===== src/rtl/sipo_pkg.sv =====
// Shared types and constants for the serial-in/parallel-out frame controller.
// Latency: n/a (declarations only).
// Backpressure: n/a.
package sipo_pkg;

  // Controller state: IDLE waits for frame_start, SHIFT collects a word.
  typedef enum logic {
    IDLE  = 1'b0,
    SHIFT = 1'b1
  } sipo_state_e;

  localparam int SIPO_DEFAULT_WIDTH = 4;

endpackage : sipo_pkg


===== src/rtl/sipo_shreg.sv =====
// WIDTH-bit left-shifting register; the first bit shifted in ends up in the MSB.
// Latency: 1 cycle from en/din to q.
// Backpressure: none; holds its contents while en is low.
//
// Ports: clk, reset (sync, active-high), en (shift this cycle), din (serial bit),
//        q (register contents).
module sipo_shreg #(
  parameter int WIDTH = sipo_pkg::SIPO_DEFAULT_WIDTH
) (
  input  logic             clk,
  input  logic             reset,
  input  logic             en,
  input  logic             din,
  output logic [WIDTH-1:0] q
);

  always_ff @(posedge clk) begin
    if (reset) begin
      q <= '0;
    end else if (en) begin
      q <= {q[WIDTH-2:0], din};
    end
  end

endmodule : sipo_shreg


===== src/rtl/sipo_frame_ctrl.sv =====
// Sequences a SIPO shift datapath: qualifies bits, counts them, and buffers each finished word.
// Latency: out_valid rises the cycle after the last bit of a word is accepted.
// Backpressure: one-entry buffer; a word completing while the buffer is full and unread is dropped (overrun).
//
// Ports: clk, reset (sync, active-high); ser_in/ser_valid/frame_start (serial input);
//        out_data/out_valid/out_ready (parallel output handshake); busy, bit_cnt (status);
//        overrun, frame_err (sticky error flags), clr_err (clears both flags).
module sipo_frame_ctrl
  import sipo_pkg::*;
#(
  parameter  int WIDTH      = SIPO_DEFAULT_WIDTH,
  parameter  int CONTINUOUS = 0,
  localparam int CNT_W      = $clog2(WIDTH + 1)
) (
  input  logic             clk,
  input  logic             reset,
  input  logic             ser_in,
  input  logic             ser_valid,
  input  logic             frame_start,
  output logic [WIDTH-1:0] out_data,
  output logic             out_valid,
  input  logic             out_ready,
  output logic             busy,
  output logic [CNT_W-1:0] bit_cnt,
  output logic             overrun,
  output logic             frame_err,
  input  logic             clr_err
);

  localparam logic [CNT_W-1:0] LAST_IDX = CNT_W'(WIDTH - 1);

  sipo_state_e      state_q, state_d;
  logic [CNT_W-1:0] cnt_q, cnt_d;
  logic [WIDTH-1:0] out_data_q, out_data_d;
  logic             out_valid_q, out_valid_d;
  logic             overrun_q, overrun_d;
  logic             frame_err_q, frame_err_d;

  logic             shift_en;
  logic             word_done;
  logic             ovr_evt;
  logic             ferr_evt;
  logic [WIDTH-1:0] shreg_q;
  logic [WIDTH-1:0] word;
  logic             unused_shreg_msb;

  sipo_shreg #(.WIDTH(WIDTH)) u_shreg (
    .clk   (clk),
    .reset (reset),
    .en    (shift_en),
    .din   (ser_in),
    .q     (shreg_q)
  );

  // The completing bit is still on ser_in, so the word is formed from the
  // lower bits of the register plus that bit; the old MSB falls off.
  assign word             = {shreg_q[WIDTH-2:0], ser_in};
  assign unused_shreg_msb = shreg_q[WIDTH-1];

  always_comb begin
    state_d     = state_q;
    cnt_d       = cnt_q;
    out_data_d  = out_data_q;
    out_valid_d = out_valid_q;
    shift_en    = 1'b0;
    word_done   = 1'b0;
    ovr_evt     = 1'b0;
    ferr_evt    = 1'b0;

    if (ser_valid) begin
      unique case (state_q)
        IDLE: begin
          if (frame_start) begin
            shift_en = 1'b1;
            cnt_d    = CNT_W'(1);
            state_d  = SHIFT;
          end
        end
        SHIFT: begin
          shift_en = 1'b1;
          if (frame_start) begin
            // Resync: drop the partial word, this bit becomes bit 0.
            // Takes priority over completion on the WIDTH-th bit.
            ferr_evt = 1'b1;
            cnt_d    = CNT_W'(1);
          end else if (cnt_q == LAST_IDX) begin
            word_done = 1'b1;
            cnt_d     = '0;
            state_d   = (CONTINUOUS != 0) ? SHIFT : IDLE;
          end else begin
            cnt_d = cnt_q + CNT_W'(1);
          end
        end
        default: state_d = IDLE;
      endcase
    end

    // One-entry buffer: a read and a new word on the same edge hand over
    // without a bubble; a full, unread buffer keeps its word.
    if (word_done) begin
      if (!out_valid_q || out_ready) begin
        out_data_d  = word;
        out_valid_d = 1'b1;
      end else begin
        ovr_evt = 1'b1;
      end
    end else if (out_valid_q && out_ready) begin
      out_valid_d = 1'b0;
    end

    // Sticky flags: a new event beats a simultaneous clear.
    overrun_d   = ovr_evt  | (overrun_q   & ~clr_err);
    frame_err_d = ferr_evt | (frame_err_q & ~clr_err);
  end

  always_ff @(posedge clk) begin
    if (reset) begin
      state_q     <= IDLE;
      cnt_q       <= '0;
      out_data_q  <= '0;
      out_valid_q <= 1'b0;
      overrun_q   <= 1'b0;
      frame_err_q <= 1'b0;
    end else begin
      state_q     <= state_d;
      cnt_q       <= cnt_d;
      out_data_q  <= out_data_d;
      out_valid_q <= out_valid_d;
      overrun_q   <= overrun_d;
      frame_err_q <= frame_err_d;
    end
  end

  assign out_data  = out_data_q;
  assign out_valid = out_valid_q;
  assign busy      = (state_q == SHIFT);
  assign bit_cnt   = cnt_q;
  assign overrun   = overrun_q;
  assign frame_err = frame_err_q;

endmodule : sipo_frame_ctrl


===== config.mk =====
export PLATFORM = ihp-sg13g2
export DESIGN_NAME = sipo_frame_ctrl
export DESIGN_NICKNAME = d
export VERILOG_FILES = /design/src/rtl/sipo_pkg.sv /design/src/rtl/sipo_shreg.sv /design/src/rtl/sipo_frame_ctrl.sv
export SDC_FILE = /design/constraint.sdc
export NUM_CORES = 1
export LEC_CHECK = 0
export BUFFER_PORTS_ARGS = -buffer_cell sg13g2_buf_2
export CAP_MARGIN = 20
export CORE_MARGIN = 18
export CORE_UTILIZATION = 25
export CTS_CLUSTER_SIZE = 7
export DETAILED_ROUTE_END_ITERATION = 8
export MAX_ROUTING_LAYER = Metal4
export SYNTH_ARGS = -nofsm -noshare
export SYNTH_HDL_FRONTEND = slang
export SYNTH_HIERARCHICAL = 1
export SYNTH_SLANG_ARGS = --single-unit
export TNS_END_PERCENT = 1

===== constraint.sdc =====
create_clock -name clk -period 1.1 [get_ports clk]
set_clock_uncertainty 0.05 [all_clocks]
set_input_delay 0.11 -clock clk [delete_from_list [all_inputs] [get_ports clk]]
set_output_delay 0.11 -clock clk [all_outputs]
set_load 0.01 [all_outputs]

-- Word-level counts from Yosys, hierarchy flattened
Index checks and enable logic that the tools add are counted.
- register bits after elaboration: 14
- bits of input ports: 7
- output and inout bits: 11
- word-level logic and storage cells: 45
- add/sub/neg operators: 1
- equal/unequal tests: 3
- mux-type cells: 21
- bitwise logic cells: 6
- reduce and logical (&&, ||, !) cells: 7
- operators by type and width (kind ; count):
    1-bit two-way mux ; 15
    3-bit two-way mux ; 3
    3-bit one-hot mux with 2 select lines ; 1
    2-bit AND reduction ; 3
    1-bit one-hot mux with 2 select lines ; 2
    3-bit by 1-bit adder with 3-bit output, second input constant ; 1
    3-bit by 2-bit == test with 1-bit output, second input constant ; 1
    1-bit bitwise AND ; 2
    2-bit by 1-bit inequality test with 1-bit output, second input constant ; 1
    2-bit inequality test, second input constant ; 1
    1-bit inverter ; 2
    1-bit OR ; 2
    2-bit nonzero test ; 1
    1-bit logical AND ; 1
    1-bit logical NOT ; 1
    1-bit logical OR ; 1

-- Logic depth before layout (Yosys ltp)
Gate-level depths: netlist of run 1.
- depth after elaboration: 7
- depth in mapped cells: 4
- mapped depth without buffers: 4

-- Cells and area by module
Netlist of run 1, hierarchy kept.
- by module, submodules not included (module ; instances ; cells each ; area an instance (µm²) ; sequential area each (µm²)):
    sipo_frame_ctrl ; 1 ; 54 ; 967.1 ; 538.9
    sipo_shreg ; 1 ; 17 ; 304.8 ; 196.0

-- Least setup slack after synthesis of run 1
Ideal clock, no wire load.
- path kind: reg-to-reg
- start point: reg state_q, in the netlist busy
- end point: reg out_data_q[0], in the netlist out_data[0]
- setup time: 0.122 ns
- arrival: 0.785 ns
- setup slack: 0.144 ns
- cell stages (with the launch flop): 4
- path buffers: 0
- cell sequence: dfrbpq_1 > nand3b_1 > nor3_2 > mux2_1
- word-level cells in the longest chain between the ends: 3
- ends and longest elaborated chain (item ; RTL line ; text):
    from (decl) ; sipo_frame_ctrl.sv:32 ; sipo_state_e state_q, state_d;
    from (signal assigned) ; sipo_frame_ctrl.sv:125 ; state_q <= state_d;
    1-bit two-way mux ; sipo_frame_ctrl.sv:71 ; unique case (state_q)
    1-bit two-way mux ; sipo_frame_ctrl.sv:70 ; if (ser_valid) begin
    2-bit AND reduction (no source line) ; -- ;
    to (signal assigned) ; sipo_frame_ctrl.sv:127 ; out_data_q <= out_data_d;
    to (decl) ; sipo_frame_ctrl.sv:34 ; logic [WIDTH-1:0] out_data_q, out_data_d;
Every way passes these cells.
A chain may end at the register's enable or synchronous reset.

-- Worst setup path in the final report of run 1
Ends and elaborated chain as after synthesis.

==> results.py, run 1 <==
metrics = {
    "cells_and_area": {
        "fin_cells": 102,
        "area_growth_pct": 24.2,
        "final_net_count": 111,
        "antennaDiodeCount": 0,
        "final.fill_count": 320,
        "final_cell_area_mm2": 0.00149,
        "drive_above_1_share": 0.216,
    },
    "worst_setup_path": {
        "critPathCaptureType": "flip-flop",
        "cp-startpoint": "busy$_SDFFE_PP0P_",
        "cp-start-kind": "flip-flop",
        "crit_type": "flip-flop to flip-flop",
        "crit_path_max_fanout": 6,
        "r2r-end": "out_data[0]$_SDFFE_PP0P_",
        "timing.rr.start": "busy$_SDFFE_PP0P_",
        "ff2ff_path_depth": 3,
        "worstSetupEndpoint": "out_data[0]$_SDFFE_PP0P_",
        "crit_required_ns": 1.12,
        "cp.arrival_ns": 0.97,
        "ff2ff_setup_slack_ns": 0.15,
    },
    "flow_run": {
        "cap_viol_max_count": 0,
    },
    "clocking": {
        "post_cts.repair.setup_buffers": 0,
        "cts_tree": "built",
        "numCtsBuffers": 3,
        "htreeDepth": 1,
        "ctsHoldBuffers": 0,
        "clk_pin_slew_ns": 0.07,
        "cts_root_buf": "buf_2",
        "cts_buffer_depth": 2,
        "cts.sinks": 14,
        "clock_latency_ns": 0.17,
        "cts-resized-gates": 0,
    },
    "timing": {
        "drv_fanout": 0,
        "setup_viol_count_final": 0,
        "worst_slack_ns": 0.147,
        "slew_headroom": 0.924,
        "fmax_mhz": 1050,
        "timing.final.crit_share": 0.867,
        "rsz0062_at_grt": "false",
        "tns_ns": 0,
        "hold_viol_final": 0,
        "worst_slew_pin_slew_ns": 0.191,
        "fin_crit_ns": 0.953,
        "drv_slew": 0,
    },
    "synthesis": {
        "syn_inst": 67,
        "syn_area_per_cell_um2": 17.9,
        "ys.warnings.count": 4,
        "syn-cell-area_mm2": 0.00120,
    },
    "route": {
        "drt_first_pass_iters": 3,
        "num_vias": 507,
        "dr.first_iter.drc_count": 35,
        "ant_nets": 0,
        "drc": 0,
        "routed_wl_mm": 2.01,
        "viasPerCell": 4.97,
        "wire_per_inst_um": 19.7,
    },
    "place": {
        "place_ws_ns": 0.165,
        "dp_cells": 99,
        "post_dp_cell_area_mm2": 0.00146,
        "place_congestion": 0.581,
        "dpl.hpwl_mm": 1.68,
        "numPortBuffers": 17,
    },
    "power": {
        "finalPower_mw": 0.903,
        "p_leak_nw": 202,
        "power_density_mw_per_mm2": 607,
        "peakVddDrop_uv": 5320,
    },
    "die": {
        "dieArea_mm2": 0.0111,
        "initial_utilization": 0.256,
        "core_area_mm2": 0.00467,
        "die_height_um": 105,
        "rows": 18,
        "die_width_um": 105,
        "ios": 18,
        "tap_cells": 0,
    },
    "grt": {
        "antenna_found_initial": 0,
        "grt_pass1_wl_mm": 3.15,
        "overflow": 0,
        "grt_max_degree": 9,
        "grt_pass1_vias": 545,
        "track_usage": 0.0376,
    },
    "min_path": {
        "hold_class": "input pin to flip-flop",
    },
    "outcome": {
        "status": "completed",
    },
}
## worst max-delay path, stage by stage, from the launching register on
cell and delay, ns:
dfrbpq_1 0.25, nand3b_1 0.14, nor3_2 0.21, mux2_1 0.20
## routing by layer
layer / wire length (um) / GRT usage
Metal4: 13 / 0
Metal5: 0 / -
Metal2: 1110 / 0.0731
Metal3: 880 / 0.0392
## state kept, by name, indices dropped and copies added, names as in the netlist
register and count:
out_data 4, bit_cnt 3, busy 1, frame_err 1
overrun 1, u_shreg/q 3, out_valid 1
## metrics by stage
step,hold WS [ns],util
after global routing,0.0535,0.319
final,0.0637,0.319
after global placement,0.235,0.313
after CTS,0.0599,0.319
after floorplan,0.113,-
after detailed placement,0.237,0.313
## cells in the final DEF, fill, tap and decap left out, drive strengths merged, types with 2 or more instances in the layout
cell type  instances
tiehi             14
nand3b             2
and2               3
inv                5
a21oi              7
nand2b             6
dfrbpq            14
buf               24
nand2              4
o21ai              5
mux2               4
nor2b              9
## final cells by class
class,instances,area [um2],share of cell area
sequential,14,686,0.461
multi-input combinational,45,463,0.311
timing repair buffer,21,183,0.123
tie,14,102,0.0683
clock buffer,3,27.2,0.0183
inverter,5,27.2,0.0183
## power breakdown
| group | internal [mW] | switching [mW] |
|---|---|---|
| Sequential | 0.692 | 0.00594 |
| Clock | 0.0550 | 0.0978 |
| Combinational | 0.0225 | 0.0294 |
## how the worst min path moves through the flow
stage,from,to,slack (ns),cells after the start
final,ser_in,u_shreg/q[0]$_SDFFE_PP0P_,0.06,3
after global routing,ser_in,u_shreg/q[0]$_SDFFE_PP0P_,0.05,3
after CTS,ser_in,u_shreg/q[0]$_SDFFE_PP0P_,0.06,3
after detailed placement,bit_cnt[2]$_SDFFE_PP0P_,bit_cnt[2]$_SDFFE_PP0P_,0.24,1
after global placement,bit_cnt[2]$_SDFFE_PP0P_,bit_cnt[2]$_SDFFE_PP0P_,0.23,1
after floorplan,reset,u_shreg/q[0]$_SDFFE_PP0P_,0.11,1
Note: power is estimated with default switching activity, not from simulation.
==> run 2, diff against run 1 <==
REMOVE_ABC_BUFFERS = 1   (was unset)
==> run 2 against run 1 <==
Global-route usage barely moved; critical path depth did not move; via count rose by 3.4%; final area did not move; clock power barely moved; sequential share of layout area did not move; highest routed layer unchanged.
==> results.py, run 2 (synthesis gave the netlist of run 1 again) <==
metrics = {
    "outcome": {
        "status": "completed",
    },
    "die": {
        "rows": 18,
        "core_area_mm2": 0.00467,
        "die_width_um": 105,
        "dieArea_mm2": 0.0111,
        "die_height_um": 105,
        "tap_cells": 0,
        "ios": 18,
        "initial_utilization": 0.256,
    },
    "cells_and_area": {
        "final_net_count": 111,
        "final_cell_mix": "buf_2, dfrbpq_1, tiehi, nor2b_1, a21oi_1",
        "fin_cells": 102,
        "final_common_cell": "buf_2",
        "largest_register_ff_count": 4,
        "antennaDiodeCount": 0,
        "final_cell_area_mm2": 0.00149,
        "area_growth_pct": 24.2,
        "drive_above_1_share": 0.216,
    },
    "timing": {
        "slew_headroom": 0.928,
        "worst_slew_pin_slew_ns": 0.180,
        "worst_slack_ns": 0.161,
        "timing.final.crit_share": 0.853,
        "hold_viol_final": 0,
        "drv_fanout": 0,
        "fin_crit_ns": 0.939,
        "tns_ns": 0,
        "setup_viol_count_final": 0,
        "drv_slew": 0,
        "rsz0062_at_grt": "false",
        "fmax_mhz": 1070,
    },
    "worst_setup_path": {
        "crit_path_max_fanout": 6,
        "crit_type": "flip-flop to flip-flop",
        "critPathCaptureType": "flip-flop",
        "cp.arrival_ns": 0.96,
        "cp-start-kind": "flip-flop",
        "crit_required_ns": 1.12,
        "ff2ff_setup_slack_ns": 0.16,
    },
    "route": {
        "num_vias": 524,
        "drc": 0,
        "routed_wl_mm": 2.01,
        "wire_per_inst_um": 19.7,
        "viasPerCell": 5.14,
        "drt_first_pass_iters": 4,
        "dr.first_iter.drc_count": 28,
        "ant_nets": 0,
    },
    "min_path": {
        "hold_class": "input pin to flip-flop",
    },
    "power": {
        "peakVddDrop_uv": 3290,
        "finalPower_mw": 0.902,
        "p_leak_nw": 201,
        "power_density_mw_per_mm2": 607,
    },
    "place": {
        "place_congestion": 0.591,
        "numPortBuffers": 17,
        "dpl.hpwl_mm": 1.72,
        "dp_cells": 99,
        "post_dp_cell_area_mm2": 0.00146,
        "place_ws_ns": 0.177,
    },
    "clocking": {
        "cts_buffer_depth": 2,
        "ctsHoldBuffers": 0,
        "cts_root_buf": "buf_2",
        "clk_pin_slew_ns": 0.07,
        "post_cts.repair.setup_buffers": 0,
        "htreeDepth": 1,
        "cts-resized-gates": 0,
        "cts.sinks": 14,
        "numCtsBuffers": 3,
        "cts_tree": "built",
        "clock_latency_ns": 0.17,
    },
    "grt": {
        "grt_pass1_vias": 543,
        "antenna_found_initial": 0,
        "track_usage": 0.0375,
        "grt_max_degree": 9,
        "overflow": 0,
        "grt_pass1_wl_mm": 3.15,
    },
    "flow_run": {
        "cap_viol_max_count": 0,
    },
}
run 2: path summary, 6_finish.rpt:
kind | startpoint | cells past startpoint | end
worst min register to register | bit_cnt[2]$_SDFFE_PP0P_ | 1 | bit_cnt[2]$_SDFFE_PP0P_
worst min-delay path | reset | 2 | frame_err$_SDFF_PP0_
worst max-delay path | busy$_SDFFE_PP0P_ | 3 | out_data[3]$_SDFFE_PP0P_
worst max register to register | busy$_SDFFE_PP0P_ | 3 | out_data[3]$_SDFFE_PP0P_
run 2: cell type report:
type	instances	area [um2]
timing repair buffer	21	183
tie	14	102
inverter	5	27.2
fill	325	3180
multi-input combinational	45	463
sequential	14	686
clock buffer	3	27.2
run 2: per-layer routing:
layer,routed length (um),up-vias,global-route usage
Metal5,0,-,-
Metal4,37,0,0
Metal3,889,10,0.0412
Metal2,1090,225,0.0700
Metal1,-,289,-
run 2: where the power goes:
part | internal (mW) | switching [mW] | total [mW]
combinational | 0.0225 | 0.0297 | 0.0522
clock | 0.0550 | 0.0967 | 0.152
sequential | 0.692 | 0.00598 | 0.698
total | 0.770 | 0.132 | 0.902
run 2: critical path, stage by stage, from the launching register on:
cell      delay [ns]
dfrbpq_1        0.25
nand3b_1        0.14
nor3_2          0.20
mux2_1          0.20
run 2: stage by stage:
stage	util	hold WS, ns
after global placement	0.313	0.231
after CTS	0.319	0.0537
after floorplan	-	0.113
final	0.319	0.0537
after detailed placement	0.313	0.231
after global routing	0.319	0.0508
==> run 3, diff against run 2 <==
CORE_AREA = 18 18 81 84   (was unset)
CORE_MARGIN = unset   (was 18)
CORE_UTILIZATION = unset   (was 25)
DIE_AREA = 0 0 99 102   (was unset)
==> run 3 against run 2 <==
Sequential power barely moved; final area fell by 0.49%; routed wire length fell by 8.0%; sequential cell count did not move; maximum frequency fell by 0.36%; critical path depth did not move; first-iteration DRC count fell by 32%; clock power barely moved; non-clock buffer count fell by 1; highest routed layer unchanged.
==> results.py, run 3 (synthesis gave the netlist of run 1 again) <==
metrics = {
    "outcome": {
        "status": "completed",
    },
    "worst_setup_path": {
        "cp-start-kind": "flip-flop",
        "ff2ff_setup_slack_ns": 0.16,
        "crit_path_max_fanout": 6,
        "crit_type": "flip-flop to flip-flop",
        "critPathCaptureType": "flip-flop",
        "ff2ff_path_depth": 3,
        "cp-startpoint": "busy$_SDFFE_PP0P_",
        "cp.arrival_ns": 0.96,
        "r2r-end": "out_data[3]$_SDFFE_PP0P_",
        "crit_required_ns": 1.12,
        "timing.rr.start": "busy$_SDFFE_PP0P_",
        "worstSetupEndpoint": "out_data[3]$_SDFFE_PP0P_",
    },
    "die": {
        "rows": 17,
        "die_width_um": 99,
        "ios": 18,
        "tap_cells": 0,
        "dieArea_mm2": 0.0101,
        "initial_utilization": 0.299,
        "die_height_um": 102,
        "core_area_mm2": 0.00401,
    },
    "place": {
        "dpl.hpwl_mm": 1.54,
        "numPortBuffers": 17,
        "place_congestion": 0.598,
    },
    "power": {
        "p_leak_nw": 164,
        "comb_power_share": 0.056,
        "swShare": 0.143,
        "peakVddDrop_uv": 1790,
        "switchingPower_mw": 0.128,
        "clkPwrFrac": 0.165,
        "seqPwrFrac": 0.778,
        "power_density_mw_per_mm2": 607,
        "p_int_mw": 0.770,
    },
    "clocking": {
        "clock_latency_ns": 0.17,
        "numCtsBuffers": 3,
        "cts.sinks": 14,
        "htreeDepth": 1,
        "clk_pin_slew_ns": 0.07,
        "cts_tree": "built",
        "cts_root_buf": "buf_2",
        "ctsHoldBuffers": 0,
        "cts_buffer_depth": 2,
        "cts-resized-gates": 0,
        "post_cts.repair.setup_buffers": 0,
    },
    "grt": {
        "grtUsagemetal4": 0,
        "metal2_usage": 0.0696,
        "grt_max_degree": 9,
        "grt_busiest_layer": "Metal2",
        "track_usage": 0.0387,
        "use_metal3": 0.0450,
        "overflow": 0,
        "antenna_found_initial": 0,
        "grt_pass1_wl_mm": 3.00,
        "grt_pass1_vias": 545,
    },
    "min_path": {
        "min_path_cells": 2,
        "hold_class": "input pin to flip-flop",
    },
    "timing": {
        "worst_slew_pin_slew_ns": 0.185,
        "drv_fanout": 0,
        "rsz0062_at_grt": "false",
        "fin_crit_ns": 0.942,
        "hold_viol_final": 0,
        "setup_viol_count_final": 0,
        "slew_headroom": 0.926,
        "drv_slew": 0,
        "tns_ns": 0,
        "fmax_mhz": 1060,
        "timing.final.crit_share": 0.856,
    },
    "route": {
        "dr.first_iter.drc_count": 19,
        "viasPerCell": 4.99,
        "drc": 0,
        "ant_nets": 0,
        "wl_metal3_um": 870,
        "num_vias": 504,
        "routed_wl_mm": 1.85,
        "drt_first_pass_iters": 2,
        "wl_metal4_um": 14,
        "wire_per_inst_um": 18.3,
        "routedLengthmetal2_um": 967,
    },
    "flow_run": {
        "cap_viol_max_count": 0,
    },
    "cells_and_area": {
        "post-route-util": 0.369,
        "final_cell_mix": "buf_2, dfrbpq_1, tiehi, nor2b_1, a21oi_1",
        "final_common_cell": "buf_2",
        "final_net_count": 110,
        "drive_above_1_share": 0.218,
        "area_growth_pct": 23.6,
        "antennaDiodeCount": 0,
        "largest_register_ff_count": 4,
    },
}
-- run 3: changes by cell type in the layout (fill, tap and decap cells not counted) --
cell,before,now
buf_1,4,3
-- run 3: worst min path at each step --
stage | start | to | slack (ns)
2_1_floorplan | reset | busy$_SDFFE_PP0P_ | 0.11
3_3_place_gp | bit_cnt[2]$_SDFFE_PP0P_ | bit_cnt[2]$_SDFFE_PP0P_ | 0.23
3_5_place_dp | bit_cnt[2]$_SDFFE_PP0P_ | bit_cnt[2]$_SDFFE_PP0P_ | 0.23
4_1_cts | reset | u_shreg/q[0]$_SDFFE_PP0P_ | 0.05
5_1_grt | ser_in | u_shreg/q[0]$_SDFFE_PP0P_ | 0.06
6_report | reset | frame_err$_SDFF_PP0_ | 0.06
-- run 3: cell type report --
type | instances | area [um2]
Inverter | 5 | 27.2
Timing Repair Buffer | 20 | 176
Multi-Input combinational cell | 45 | 463
Tie cell | 14 | 102
Fill cell | 258 | 2530
Clock buffer | 3 | 27.2
Sequential cell | 14 | 686
-- run 3: per-layer routing --
| metal | vias up | part of all wire |
|---|---|---|
| Metal5 | - | 0 |
| Metal4 | 0 | 0.0076 |
| Metal3 | 4 | 0.47 |
| Metal2 | 213 | 0.52 |
| Metal1 | 287 | - |
-- run 3: per-stage QoR --
step | total power [mW] | setup WS [ns] | hold WS, ns | instance area (um2) | instances
global placement | 0.762 | 0.184 | 0.228 | 1450 | 98
floorplan | 0.738 | 0.144 | 0.113 | 1280 | 78
detailed placement | 0.763 | 0.164 | 0.230 | 1450 | 98
finish | 0.898 | 0.158 | 0.0579 | 1480 | 101
global route | 0.928 | 0.0545 | 0.0569 | 1480 | 101
CTS | 0.906 | 0.146 | 0.0498 | 1480 | 101
-- run 3: power groups by stage --
stage / logic (mW) / clock network (mW) / registers (mW)
after floorplan: 0.0249 / 0 / 0.714
after global placement: 0.0493 / 0 / 0.713
after detailed placement: 0.0498 / 0 / 0.713
after CTS: 0.0499 / 0.159 / 0.698
after global routing: 0.0576 / 0.174 / 0.697
final: 0.0506 / 0.149 / 0.699
-- run 3: critical path, stage by stage, from the launching register on --
cell	delay (ns)
dfrbpq_1	0.25
nand3b_1	0.14
nor3_2	0.20
mux2_1	0.20
